$ cat src/rtl/riscv_pkg.sv
// Shared constants and types for the RISC-V pipeline front end.
package riscv_pkg;

  localparam logic [31:0] NOP_INSTR        = 32'h0000_0013;  // addi x0, x0, 0
  localparam logic [31:0] RESET_PC_DEFAULT = 32'h0000_0000;

  // Fetch FSM: issue request, await response, hold buffered response under stall.
  typedef enum logic [1:0] {
    F_REQ  = 2'd0,
    F_WAIT = 2'd1,
    F_HOLD = 2'd2
  } fetch_state_e;

endpackage

$ cat src/rtl/if_id_reg.sv
// IF/ID pipeline register: flush (bubble) > stall (hold) > load > bubble.
module if_id_reg
  import riscv_pkg::*;
(
  input  logic        clk,
  input  logic        rst_n,
  input  logic        flush_i,
  input  logic        stall_i,
  input  logic        load_i,
  input  logic [31:0] instr_i,
  input  logic [31:0] pc_i,
  input  logic [31:0] pcplus4_i,
  output logic [31:0] instr_o,
  output logic [31:0] pc_o,
  output logic [31:0] pcplus4_o,
  output logic        valid_o
);

  logic [31:0] instr_q, instr_d;
  logic [31:0] pc_q, pc_d;
  logic [31:0] pcplus4_q, pcplus4_d;
  logic        valid_q, valid_d;

  // Next-state selection; a bubble keeps the PCs and only replaces the word.
  always_comb begin
    instr_d   = instr_q;
    pc_d      = pc_q;
    pcplus4_d = pcplus4_q;
    valid_d   = valid_q;
    if (flush_i) begin
      instr_d = NOP_INSTR;
      valid_d = 1'b0;
    end else if (stall_i) begin
      // hold everything
    end else if (load_i) begin
      instr_d   = instr_i;
      pc_d      = pc_i;
      pcplus4_d = pcplus4_i;
      valid_d   = 1'b1;
    end else begin
      instr_d = NOP_INSTR;
      valid_d = 1'b0;
    end
  end

  // Register update with asynchronous reset to an empty bubble.
  always_ff @(posedge clk or negedge rst_n) begin
    if (!rst_n) begin
      instr_q   <= NOP_INSTR;
      pc_q      <= '0;
      pcplus4_q <= '0;
      valid_q   <= 1'b0;
    end else begin
      instr_q   <= instr_d;
      pc_q      <= pc_d;
      pcplus4_q <= pcplus4_d;
      valid_q   <= valid_d;
    end
  end

  assign instr_o   = instr_q;
  assign pc_o      = pc_q;
  assign pcplus4_o = pcplus4_q;
  assign valid_o   = valid_q;

endmodule

$ cat src/rtl/fetch_stage.sv
// Instruction fetch stage: PC, single-outstanding imem request FSM, IF/ID register.
module fetch_stage
  import riscv_pkg::*;
#(
  parameter logic [31:0] RESET_PC = RESET_PC_DEFAULT
) (
  input  logic        clk,
  input  logic        rst_n,
  input  logic        stall_D,
  input  logic        flush_D,
  input  logic        PCSrc_E,
  input  logic [31:0] PCTarget_E,
  output logic        imem_req,
  output logic [31:0] imem_addr,
  input  logic        imem_ready,
  input  logic        imem_rvalid,
  input  logic [31:0] imem_rdata,
  output logic [31:0] Instr_D,
  output logic [31:0] PC_D,
  output logic [31:0] PCPlus4_D,
  output logic        valid_D
);

  fetch_state_e state_q, state_d;
  logic [31:0]  pc_q, pc_d;
  logic         drop_q, drop_d;
  logic [31:0]  buf_q, buf_d;

  logic [31:0]  pc_plus4;
  logic [31:0]  target;
  logic         accept;
  logic         load;
  logic [31:0]  load_instr;

  assign pc_plus4  = pc_q + 32'd4;
  assign target    = PCTarget_E & 32'hFFFF_FFFC;
  assign imem_req  = (state_q == F_REQ) && !PCSrc_E && rst_n;
  assign imem_addr = pc_q;
  assign accept    = imem_req && imem_ready;

  // FSM next state, PC selection and IF/ID load request.
  always_comb begin
    state_d    = state_q;
    pc_d       = pc_q;
    drop_d     = drop_q;
    buf_d      = buf_q;
    load       = 1'b0;
    load_instr = imem_rdata;
    unique case (state_q)
      F_REQ: begin
        if (PCSrc_E) begin
          pc_d = target;
        end else if (accept) begin
          state_d = F_WAIT;
        end
      end
      F_WAIT: begin
        if (imem_rvalid) begin
          // Response closes the transaction; it is only used if nothing
          // (drop, flush or a same-cycle redirect) marks it wrong-path.
          state_d = F_REQ;
          drop_d  = 1'b0;
          if (PCSrc_E) begin
            pc_d = target;
          end else if (!drop_q && !flush_D) begin
            if (stall_D) begin
              buf_d   = imem_rdata;
              state_d = F_HOLD;
            end else begin
              load = 1'b1;
              pc_d = pc_plus4;
            end
          end
        end else if (PCSrc_E) begin
          drop_d = 1'b1;
          pc_d   = target;
        end
      end
      F_HOLD: begin
        if (PCSrc_E) begin
          pc_d    = target;
          state_d = F_REQ;
        end else if (flush_D) begin
          state_d = F_REQ;
        end else if (!stall_D) begin
          load       = 1'b1;
          load_instr = buf_q;
          pc_d       = pc_plus4;
          state_d    = F_REQ;
        end
      end
      default: state_d = F_REQ;
    endcase
  end

  // FSM, PC and response buffer registers.
  always_ff @(posedge clk or negedge rst_n) begin
    if (!rst_n) begin
      state_q <= F_REQ;
      pc_q    <= RESET_PC;
      drop_q  <= 1'b0;
      buf_q   <= '0;
    end else begin
      state_q <= state_d;
      pc_q    <= pc_d;
      drop_q  <= drop_d;
      buf_q   <= buf_d;
    end
  end

  if_id_reg u_if_id (
    .clk       (clk),
    .rst_n     (rst_n),
    .flush_i   (flush_D),
    .stall_i   (stall_D),
    .load_i    (load),
    .instr_i   (load_instr),
    .pc_i      (pc_q),
    .pcplus4_i (pc_plus4),
    .instr_o   (Instr_D),
    .pc_o      (PC_D),
    .pcplus4_o (PCPlus4_D),
    .valid_o   (valid_D)
  );

endmodule

$ cat config.mk
export PLATFORM = asap7
export DESIGN_NAME = fetch_stage
export DESIGN_NICKNAME = d
export VERILOG_FILES = /design/src/rtl/riscv_pkg.sv /design/src/rtl/if_id_reg.sv /design/src/rtl/fetch_stage.sv
export SDC_FILE = /design/constraint.sdc
export NUM_CORES = 1
export LEC_CHECK = 0
export ABC_AREA = 0
export BUFFER_PORTS_ARGS = -buffer_cell BUFx2_ASAP7_75t_R
export CORE_MARGIN = 0.5
export CORE_UTILIZATION = 50
export CORNER = BC
export CTS_CLUSTER_DIAMETER = 20
export DETAILED_ROUTE_END_ITERATION = 10
export PLACE_DENSITY = 0.75
export SLEW_MARGIN = 20
export SYNTH_ARGS = -nofsm -noshare
export SYNTH_HDL_FRONTEND = slang
export SYNTH_SLANG_ARGS = --single-unit
$ cat constraint.sdc
# times in ps, capacitances in fF
create_clock -name clk -period 480 [get_ports clk]
set_input_delay 48 -clock clk [delete_from_list [all_inputs] [get_ports clk]]
set_output_delay 48 -clock clk [all_outputs]
set_load 2 [all_outputs]
==> summary.txt, run 1 <==
PLACEMENT
------------------------------------------------------------------------------
Placed wire-length estimate                                            1870 um
Gp weighted congestion                                                   0.587
Number of I/O port buffers                                                 198
Total cell area at the placement stage                                 144 um2
Total placed cells including tap cells                                   1,284

SYNTH
------------------------------------------------------------------------------
Syn Area/Cell                                                        0.142 um2
Post-synthesis async set-or-reset flop share                              100%
Number of warnings issued by yosys                                           1
Post-Syn Area                                                          124 um2
Post-synthesis sequential element count                                    162
Yosys cell types                                                            35
Seq/Total Area, Yosys                                                    49.6%
Dominant register cell in the synthesized netlist                 DFFASRHQNx1_ASAP7_75t_R
Post-Synthesis Cells                                                       870

WORST SETUP PATH
------------------------------------------------------------------------------
Critical path fanouts, max                                                  37
Setup crit start kind                                                 register
Data arrival time of the critical path                                  396 ps
Category of the most critical setup path                               reg2reg
CP endpoint kind                                                      register
Critical path required time                                             526 ps

TIMING
------------------------------------------------------------------------------
Share of the clock period used by the worst path after layout            72.7%
Hold violation count in the final report                                     0
FMAX                                                                  2860 MHz
Post-Route Setup TNS                                                      0 ps
Transition at the pin with the smallest max-transition slack            233 ps
Layout Skew                                                            4.20 ps
Setup repair after global routing missed its margin                         no
Relative slew slack                                                      27.3%
Slew Limit Fails                                                             0
Time the final worst path needs with I/O delays and setup               349 ps
Setup violators final                                                        0

DIE
------------------------------------------------------------------------------
Y dimension of the die                                                 16.7 um
Core area                                                              245 um2
Total number of placement rows                                              58
Effective utilization at floorplan                                       50.5%
Boundary pin count                                                         201
Overall die area                                                       280 um2
Chip width                                                             16.7 um

DRT
------------------------------------------------------------------------------
Total DRC errors in the routed layout                                        0
Overall via count from detail_route                                      9,614
Number of iterations in the first detailed-routing pass                      4
Final wirelength                                                       2770 um
Drt first-iter violations                                                  232
Via density                                                               7.12
Antenna-violating nets left                                                  0
Avg WL per Cell                                                        2.05 um

CLOCKING
------------------------------------------------------------------------------
Total clock buffers created by CTS                                          17
Clock tree from TritonCTS                                                 done
CTS H-Tree Depth                                                             4
CTS max path bufs                                                            2
Later-pin clock latency in the skew report                               63 ps
Clock slew at reported path FFs                                          14 ps
TritonCTS Sinks                                                            162
Total setup buffers inserted after CTS                                       0
Clk root buf                                                      BUFx4_ASAP7_75t_R
Post-cts sizing count                                                        0

FINAL LAYOUT
------------------------------------------------------------------------------
Area growth from synthesis to layout                                     22.4%
Number of standard cells in the layout, taps in and fillers out          1,350
Leading cell type in the layout, fill and taps excluded           BUFx2_ASAP7_75t_R
Post-layout net count                                                    1,293
Layout filler cell count                                                 1,325
Cell area after layout                                                 152 um2
Number of inserted diodes                                                    0
Top library cells by usage in the layout, fill and taps aside     234 x BUFx2_ASAP7_75t_R, 162 x DFFASRHQNx1_ASAP7_75t_R, 162 x TIEHIx1_ASAP7_75t_R
Proportion of layout cells with a drive suffix above 1                   30.5%

POWER AND IR DROP
------------------------------------------------------------------------------
Power density over cell area                                      10,200 nW/um2
P_int                                                                  1.03 mW
Combinational share of power                                             29.2%
Switching part of the total power                                        32.8%
Static Leak                                                            70.1 nW
Net switching power                                                   0.505 mW
Seq pwr share                                                            42.8%
IR Drop Worst-Case VDD                                               0.00372 V
Clock Power Share                                                        27.9%

GRT
------------------------------------------------------------------------------
GRT Util Overall                                                         11.9%
First-pass GRT wire length                                             4330 um
Vias in the first global route                                           8,679
Sum of overflow across all layers after global routing                       0
Largest net degree at the start of global routing                           84

STATUS
------------------------------------------------------------------------------
Run status                                                        finished clean

MIN PATH
------------------------------------------------------------------------------
HP Class                                                              in2async

RUN
------------------------------------------------------------------------------
# Max-Cap Violations                                                         0

flip-flops by register name (all words and copies together), names as in the netlist:
name / count
buf_q: 32
imem_addr: 32
u_if_id.instr_o: 32
u_if_id.pc_o: 32
u_if_id.pcplus4_o: 30
state_q: 2
drop_q: 1
u_if_id.valid_o: 1
layout make-up:
cell class | instances | area [um2] | share of cell area [%]
Sequential cell | 162 | 61.4 | 40.5
Multi-Input combinational cell | 492 | 50.7 | 33.5
Timing Repair Buffer | 242 | 18.0 | 11.9
Tie cell | 162 | 7.09 | 4.68
Inverter | 145 | 6.34 | 4.19
Clock buffer | 20 | 3.69 | 2.43
Tap cell | 116 | 3.38 | 2.23
Clock inverter | 11 | 0.962 | 0.635
what timing repair did:
action / in CTS / in global routing
endpoints found under the setup margin: 0 / 0
hold buffers: 34 / 1
hold endpoints to repair: 36 / 1
cells in the mapped netlist (2+ instances only):
cell type                  n  share of area (%)
AO32x1_ASAP7_75t_R        37                3.5
OAI21x1_ASAP7_75t_R       15                1.4
BUFx3_ASAP7_75t_R          3               0.21
OA211x2_ASAP7_75t_R       13                1.2
OR4x1_ASAP7_75t_R         25                2.1
DFFASRHQNx1_ASAP7_75t_R  162                 50
INVx1_ASAP7_75t_R        145                5.1
OA22x2_ASAP7_75t_R         4               0.47
AND3x1_ASAP7_75t_R        22                1.6
NAND3x1_ASAP7_75t_R        2               0.26
OR3x1_ASAP7_75t_R         52                3.7
XNOR2x2_ASAP7_75t_R       13                1.7
NOR3x1_ASAP7_75t_R         4               0.52
OA21x2_ASAP7_75t_R        49                4.0
AO21x1_ASAP7_75t_R        89                6.3
AO22x1_ASAP7_75t_R        12                1.3
AO221x1_ASAP7_75t_R        7               0.82
NOR2x1_ASAP7_75t_R        71                5.0
AND4x1_ASAP7_75t_R        10               0.82
AOI211x1_ASAP7_75t_R       3               0.42
OR2x2_ASAP7_75t_R          3               0.21
NAND2x1_ASAP7_75t_R       11               0.78
BUFx2_ASAP7_75t_R         64                3.8
OAI22x1_ASAP7_75t_R        4               0.47
AOI21x1_ASAP7_75t_R       13                1.2
AOI22x1_ASAP7_75t_R        5               0.59
OR5x1_ASAP7_75t_R          6               0.57
BUFx6f_ASAP7_75t_R         3               0.35
AO211x2_ASAP7_75t_R        2               0.38
AND2x2_ASAP7_75t_R        15                1.1
XNOR2x1_ASAP7_75t_R        2               0.28
critical path, stage by stage (launching register included):
cell,delay [ps]
DFFASRHQNx1_ASAP7_75t_R,70
INVx1_ASAP7_75t_R,25
AND4x1_ASAP7_75t_R,24
OA21x2_ASAP7_75t_R,56
NAND2x1_ASAP7_75t_R,104
AO22x1_ASAP7_75t_R,39
final timing paths:
check | startpoint | to | slack, ps | cells after the start
min in group clk | PCTarget_E[24] | imem_addr[24] | 8 | 3
worst max register to register | state_q[0] | u_if_id.pcplus4_o[8] | 131 | 5
max in group asynchronous | rst_n | u_if_id.instr_o[4] | 332 | 3
worst min-delay path | rst_n | u_if_id.pc_o[9] | 4 | 2
worst min register to register | u_if_id.pcplus4_o[17] | u_if_id.pcplus4_o[17] | 39 | 1
worst max-delay path | state_q[0] | u_if_id.pcplus4_o[8] | 131 | 5
cells by family (layout without fill, tap and decap cells):
kind of cell    count (synthesis)  after routing  share of synthesized area [%]
xor+xnor                       15             15                           1.97
compound gates                254            254                           22.3
buf+inv                       215            418                           9.45
simple gates                  223            223                           16.7
flops                         162            162                           49.6
other cells                     1            162                         0.0353
through the flow:
step	setup slack, ps	total power, mW	hold slack, ps	utilization (%)
CTS	142	1.54	0.219	61.8
global placement	118	1.11	38.2	58.9
global route	122	1.58	5.76	61.8
finish	131	1.54	3.57	61.8
floorplan	250	0.968	22.2	-
detailed placement	118	1.11	38.3	58.9
per-layer routing:
metal  share of wire [%]  GRT usage [%]  up-vias  wire length [um]
M3                    48           23.4      762              1340
M6                     0              0        0                 0
M2                    36           28.8     5227              1000
M1                     -              -     3499                 -
M7                     0              0        -                 0
M4                    12           3.63      126               334
M5                   3.3           3.22        0                92
power by group through the flow:
stage | logic, mW | clock network (mW) | registers [mW]
after floorplan | 0.313 | 0 | 0.655
after global placement | 0.439 | 0 | 0.667
after detailed placement | 0.443 | 0 | 0.669
after CTS | 0.451 | 0.434 | 0.660
after global routing | 0.470 | 0.449 | 0.666
final | 0.450 | 0.430 | 0.660
(Power assumes the default switching activity.)
==> run 2: changes to the inputs <==
==> constraint.sdc (replaced) <==
# times in ps, capacitances in fF
create_clock -name clk -period 340 [get_ports clk]
set_input_delay 34 -clock clk [delete_from_list [all_inputs] [get_ports clk]]
set_output_delay 34 -clock clk [all_outputs]
set_load 2 [all_outputs]
==> summary.txt, run 2 (synthesized netlist as in run 1, its figures left out) <==
DIE
------------------------------------------------------------------------------
Core area                                                              245 um2
Total number of placement rows                                              58
Boundary pin count                                                         201
Chip width                                                             16.7 um
Effective utilization at floorplan                                       50.5%
Y dimension of the die                                                 16.7 um
Overall die area                                                       280 um2

CLOCKING
------------------------------------------------------------------------------
Total setup buffers inserted after CTS                                       0
CTS max path bufs                                                            2
TritonCTS Sinks                                                            162
Clock tree from TritonCTS                                                 done
Clk root buf                                                      BUFx4_ASAP7_75t_R
Post-cts sizing count                                                        0
Later-pin clock latency in the skew report                               67 ps
Total clock buffers created by CTS                                          17
Clock slew at reported path FFs                                          15 ps
CTS H-Tree Depth                                                             4
Hold-fix buffer count after cts                                             96

POWER AND IR DROP
------------------------------------------------------------------------------
Power density over cell area                                      14,100 nW/um2
Switching part of the total power                                        33.2%
IR Drop Worst-Case VDD                                               0.00546 V
P_int                                                                  1.49 mW
Clock Power Share                                                        28.9%
Overall power after layout                                             2.23 mW
Combinational share of power                                             29.3%
Seq pwr share                                                            41.8%
Net switching power                                                   0.739 mW
Static Leak                                                            74.9 nW

TIMING
------------------------------------------------------------------------------
Transition at the pin with the smallest max-transition slack            163 ps
Share of the clock period used by the worst path after layout            83.4%
Relative slew slack                                                      49.1%
Hold violation count in the final report                                     0
Time the final worst path needs with I/O delays and setup               284 ps
Post-Route Setup TNS                                                      0 ps
Layout Skew                                                            9.39 ps
Tightest hold margin                                                   1.05 ps
Setup violators final                                                        0
Setup repair after global routing missed its margin                         no
Least setup slack across all paths after layout                        56.4 ps
FMAX                                                                  3530 MHz
Slew Limit Fails                                                             0

WORST SETUP PATH
------------------------------------------------------------------------------
Setup crit start kind                                                 register
Critical path required time                                             386 ps
Category of the most critical setup path                               reg2reg
Critical path fanouts, max                                                  31
CP endpoint kind                                                      register
Data arrival time of the critical path                                  329 ps

FINAL LAYOUT
------------------------------------------------------------------------------
Proportion of layout cells with a drive suffix above 1                   34.5%
Post-layout net count                                                    1,367
Leading cell type in the layout, fill and taps excluded           BUFx2_ASAP7_75t_R
Top library cells by usage in the layout, fill and taps aside     294 x BUFx2_ASAP7_75t_R, 162 x DFFASRHQNx1_ASAP7_75t_R, 162 x TIEHIx1_ASAP7_75t_R
Number of inserted diodes                                                    0
Utilization of the core after routing                                    64.4%
Area growth from synthesis to layout                                     27.6%
Cell area after layout                                                 158 um2
Number of standard cells in the layout, taps in and fillers out          1,425

DRT
------------------------------------------------------------------------------
Final wirelength                                                       2840 um
Antenna-violating nets left                                                  0
Via density                                                               7.01
Avg WL per Cell                                                        1.99 um
M4 wirelength from detailed routing                                     368 um
Detailed-routed wire length on M3                                      1410 um
Total DRC errors in the routed layout                                        0
Number of iterations in the first detailed-routing pass                      4
Overall via count from detail_route                                      9,985
Drt first-iter violations                                                  367
Routed length on M2                                                     971 um

GRT
------------------------------------------------------------------------------
First-pass GRT wire length                                             4510 um
Vias in the first global route                                           9,159
Largest net degree at the start of global routing                           73
GRT Util Overall                                                         12.3%
Sum of overflow across all layers after global routing                       0

PLACEMENT
------------------------------------------------------------------------------
Pre-CTS setup slack                                                    69.7 ps
Total cell area at the placement stage                                 146 um2
Number of I/O port buffers                                                 198
Total placed cells including tap cells                                   1,297
Placed wire-length estimate                                            1970 um
Gp weighted congestion                                                   0.604

RUN
------------------------------------------------------------------------------
# Max-Cap Violations                                                         0

STATUS
------------------------------------------------------------------------------
Run status                                                        finished clean

MIN PATH
------------------------------------------------------------------------------
HP Class                                                                in2reg

## run 2: cell types whose count changed in the layout (fill, tap and decap cells not counted), sizes merged
cell | previous run | this run
BUF | 262 | 336
CKINVDC | 0 | 2
INV | 156 | 155
## run 2: final timing paths
check	start	end	slack, ps	cells past startpoint
worst max register to register	state_q[1]	imem_addr[26]	56	6
worst min register to register	u_if_id.pcplus4_o[17]	u_if_id.pcplus4_o[17]	38	1
worst min-delay path	imem_rdata[17]	buf_q[17]	1	4
min in group asynchronous	rst_n	u_if_id.pc_o[11]	4	3
max in group asynchronous	rst_n	u_if_id.instr_o[4]	193	4
worst max-delay path	state_q[1]	imem_addr[26]	56	6
## run 2: metal layers
layer	track usage, %	share of wire [%]	up-vias
M1	-	-	3648
M2	28.8	34	5385
M3	25.0	50	824
M4	4.02	13	128
M5	3.05	2.9	0
M6	0	0	0
M7	0	0	-
## run 2: power groups by stage
| stage | sequential [mW] | clock (mW) | combinational, mW |
|---|---|---|---|
| after floorplan | 0.924 | 0 | 0.442 |
| final | 0.930 | 0.644 | 0.654 |
| after CTS | 0.930 | 0.646 | 0.655 |
| after detailed placement | 0.943 | 0 | 0.628 |
| after global placement | 0.941 | 0 | 0.622 |
| after global routing | 0.938 | 0.666 | 0.684 |
## run 2: cell type report
class                   count  area [um2]
clock buffers              20        3.79
clock inverters            12        1.59
fillers                  1330        87.2
inverters                 145        6.34
multi-input cells         492        50.7
flip-flops and latches    162        61.4
well taps                 116        3.38
tie cells                 162        7.09
repair buffers            316        23.7
## run 2: critical path: stages, from the launching register on
cell,delay [ps]
DFFASRHQNx1_ASAP7_75t_R,67
INVx1_ASAP7_75t_R,28
AND3x1_ASAP7_75t_R,29
OA21x2_ASAP7_75t_R,20
AND2x2_ASAP7_75t_R,50
BUFx6f_ASAP7_75t_R,31
AO221x1_ASAP7_75t_R,24
==> run 3: changes to the inputs <==
--- a/config.mk
+++ b/config.mk
@@ -12,7 +12,7 @@
 export CORNER = BC
 export CTS_CLUSTER_DIAMETER = 20
 export DETAILED_ROUTE_END_ITERATION = 10
-export PLACE_DENSITY = 0.75
+export PLACE_DENSITY = 0.78
 export SLEW_MARGIN = 20
 export SYNTH_ARGS = -nofsm -noshare
 export SYNTH_HDL_FRONTEND = slang
==> constraint.sdc (replaced) <==
# times in ps, capacitances in fF
create_clock -name clk -period 230 [get_ports clk]
set_input_delay 23 -clock clk [delete_from_list [all_inputs] [get_ports clk]]
set_output_delay 23 -clock clk [all_outputs]
set_load 2 [all_outputs]
==> summary.txt, run 3 (synthesized netlist as in run 1, its figures left out) <==
GRT
--------------------------------------------------------------------------------------
M4 usage                                                                         3.44%
First-pass GRT wire length                                                     4770 um
M2 global-route usage                                                            31.1%
Largest net degree at the start of global routing                                   58
Vias in the first global route                                                   9,631
Sum of overflow across all layers after global routing                               0
GR peak layer                                                                       M2
GRT Util Overall                                                                 13.0%
Global routing usage on M3                                                       26.8%

DRT
--------------------------------------------------------------------------------------
Final wirelength                                                               3000 um
Total DRC errors in the routed layout                                                0
Drt first-iter violations                                                          292
Number of iterations in the first detailed-routing pass                              4
Via density                                                                       6.90
Avg WL per Cell                                                                1.97 um
Overall via count from detail_route                                             10,500
Antenna-violating nets left                                                          0

WORST SETUP PATH
--------------------------------------------------------------------------------------
Flop-to-flop setup slack                                                          3 ps
Critical path fanouts, max                                                          50
Worst path buffer plus inverter count                                                2
Slowest stage delay, CP                                                          53 ps
Setup crit start kind                                                         register
CP endpoint kind                                                              register
CP delay by family, top                                                   compound AO/OA/AOI/OAI gates
Data arrival time of the critical path                                          273 ps
Beginning of the worst register-to-register path                            state_q[0]
Category of the most critical setup path                                       reg2reg
Endpoint of the worst register-to-register path                           imem_addr[18]
Cell count of the worst reg-to-reg path                                              6
Critical path required time                                                     276 ps
Cell breakdown of the critical path                                       BUFx3 -> OA21x2 -> OA22x2 -> BUFx6f -> OA211x2 -> AOI211x1
Library cell contributing the largest single delay on the critical path   DFFASRHQNx1_ASAP7_75t_R

FINAL LAYOUT
--------------------------------------------------------------------------------------
Leading cell type in the layout, fill and taps excluded                   BUFx2_ASAP7_75t_R
Proportion of layout cells with a drive suffix above 1                           39.1%
Cell area after layout                                                         166 um2
Storage cell area                                                             61.4 um2
Post-layout net count                                                            1,467
Area growth from synthesis to layout                                             33.9%
Top library cells by usage in the layout, fill and taps aside             357 x BUFx2_ASAP7_75t_R, 162 x DFFASRHQNx1_ASAP7_75t_R, 162 x TIEHIx1_ASAP7_75t_R
Layout filler cell count                                                         1,197
Multi-input gate area                                                         50.7 um2
Number of inserted diodes                                                            0

TIMING
--------------------------------------------------------------------------------------
Slew Limit Fails                                                                     0
Transition at the pin with the smallest max-transition slack                    152 ps
Post-Route Setup TNS                                                              0 ps
Hold violation count in the final report                                             0
Time the final worst path needs with I/O delays and setup                       227 ps
Least setup slack across all paths after layout                                2.93 ps
Setup repair after global routing missed its margin                                 no
Layout Skew                                                                    3.84 ps
Relative slew slack                                                              52.4%
Share of the clock period used by the worst path after layout                    98.7%
Setup violators final                                                                0
FMAX                                                                          4400 MHz

DIE
--------------------------------------------------------------------------------------
Total number of placement rows                                                      58
Y dimension of the die                                                         16.7 um
Core area                                                                      245 um2
Overall die area                                                               280 um2
Boundary pin count                                                                 201
Chip width                                                                     16.7 um
Effective utilization at floorplan                                               50.5%

CLOCKING
--------------------------------------------------------------------------------------
Clk root buf                                                              BUFx4_ASAP7_75t_R
CTS max path bufs                                                                    2
Total clock buffers created by CTS                                                  17
Total setup buffers inserted after CTS                                               0
Later-pin clock latency in the skew report                                       62 ps
CTS H-Tree Depth                                                                     4
Clock slew at reported path FFs                                                  13 ps
TritonCTS Sinks                                                                    162
Clock tree from TritonCTS                                                         done

POWER AND IR DROP
--------------------------------------------------------------------------------------
Power density over cell area                                              20,600 nW/um2
Static Leak                                                                    82.8 nW
IR Drop Worst-Case VDD                                                       0.00735 V
Overall power after layout                                                     3.42 mW

MIN PATH
--------------------------------------------------------------------------------------
End point of the worst hold path                                          imem_addr[29]
Hold Crit Start                                                           PCTarget_E[29]
Hold Path Stages                                                                     4
HP Class                                                                        in2reg

PLACEMENT
--------------------------------------------------------------------------------------
Total cell area at the placement stage                                         149 um2
Gp weighted congestion                                                           0.604
Number of I/O port buffers                                                         198
Placed wire-length estimate                                                    2050 um
Pre-CTS setup slack                                                            6.38 ps

STATUS
--------------------------------------------------------------------------------------
Run status                                                                finished clean

RUN
--------------------------------------------------------------------------------------
# Max-Cap Violations                                                                 0

run 3: cell types whose count changed in the layout (fill, tap and decap cells not counted), sizes merged:
cell	change
CKINVDC	-2
BUF	+101
run 3: worst max path at each step:
stage,startpoint,to,depth (start not counted)
after floorplan,state_q[0],u_if_id.pc_o[24],8
after global routing,imem_addr[4],imem_addr[25],5
after CTS,state_q[0],u_if_id.pcplus4_o[22],7
final,state_q[0],imem_addr[18],6
after global placement,state_q[0],u_if_id.pcplus4_o[22],7
after detailed placement,state_q[0],u_if_id.pcplus4_o[22],7
run 3: power by group:
part	internal, mW	switching, mW	leakage, nW
Sequential	1.22	0.141	18.7
Clock	0.530	0.432	4.59
Combinational	0.572	0.526	59.4
Total	2.32	1.10	82.8
run 3: cell type report:
cell class / instances / area share, %
repair buffers: 416 / 19.2
inverters: 145 / 3.83
multi-input cells: 492 / 30.6
flip-flops and latches: 162 / 37.1
well taps: 116 / 2.04
tie cells: 162 / 4.28
clock buffers: 21 / 2.50
clock inverters: 10 / 0.528
run 3: routing by layer:
layer  wire, um  share of wire (%)
M2          989                 33
M3         1520                 51
M4          417                 14
M5           73                2.4
M6            0                  0
M7            0                  0
run 3: what timing repair did:
item | CTS | global route
hold endpoints to repair | 114 | 0
setup endpoints to repair | 0 | 2
resized for setup | 0 | 1
hold buffers | 159 | 0
run 3: through the flow:
stage | hold slack, ps | std cells | utilization (%)
floorplan | -2.79 | 1031 | -
global placement | 27.4 | 1334 | 60.8
detailed placement | 27.1 | 1334 | 60.8
CTS | 0.547 | 1524 | 67.6
global route | 0.276 | 1524 | 67.6
finish | 3.02 | 1524 | 67.6
run 3: worst min-delay path, delay by kind of cell:
kind	cells	cell delay [ps]
compound gates	2	31
buf+inv	2	23
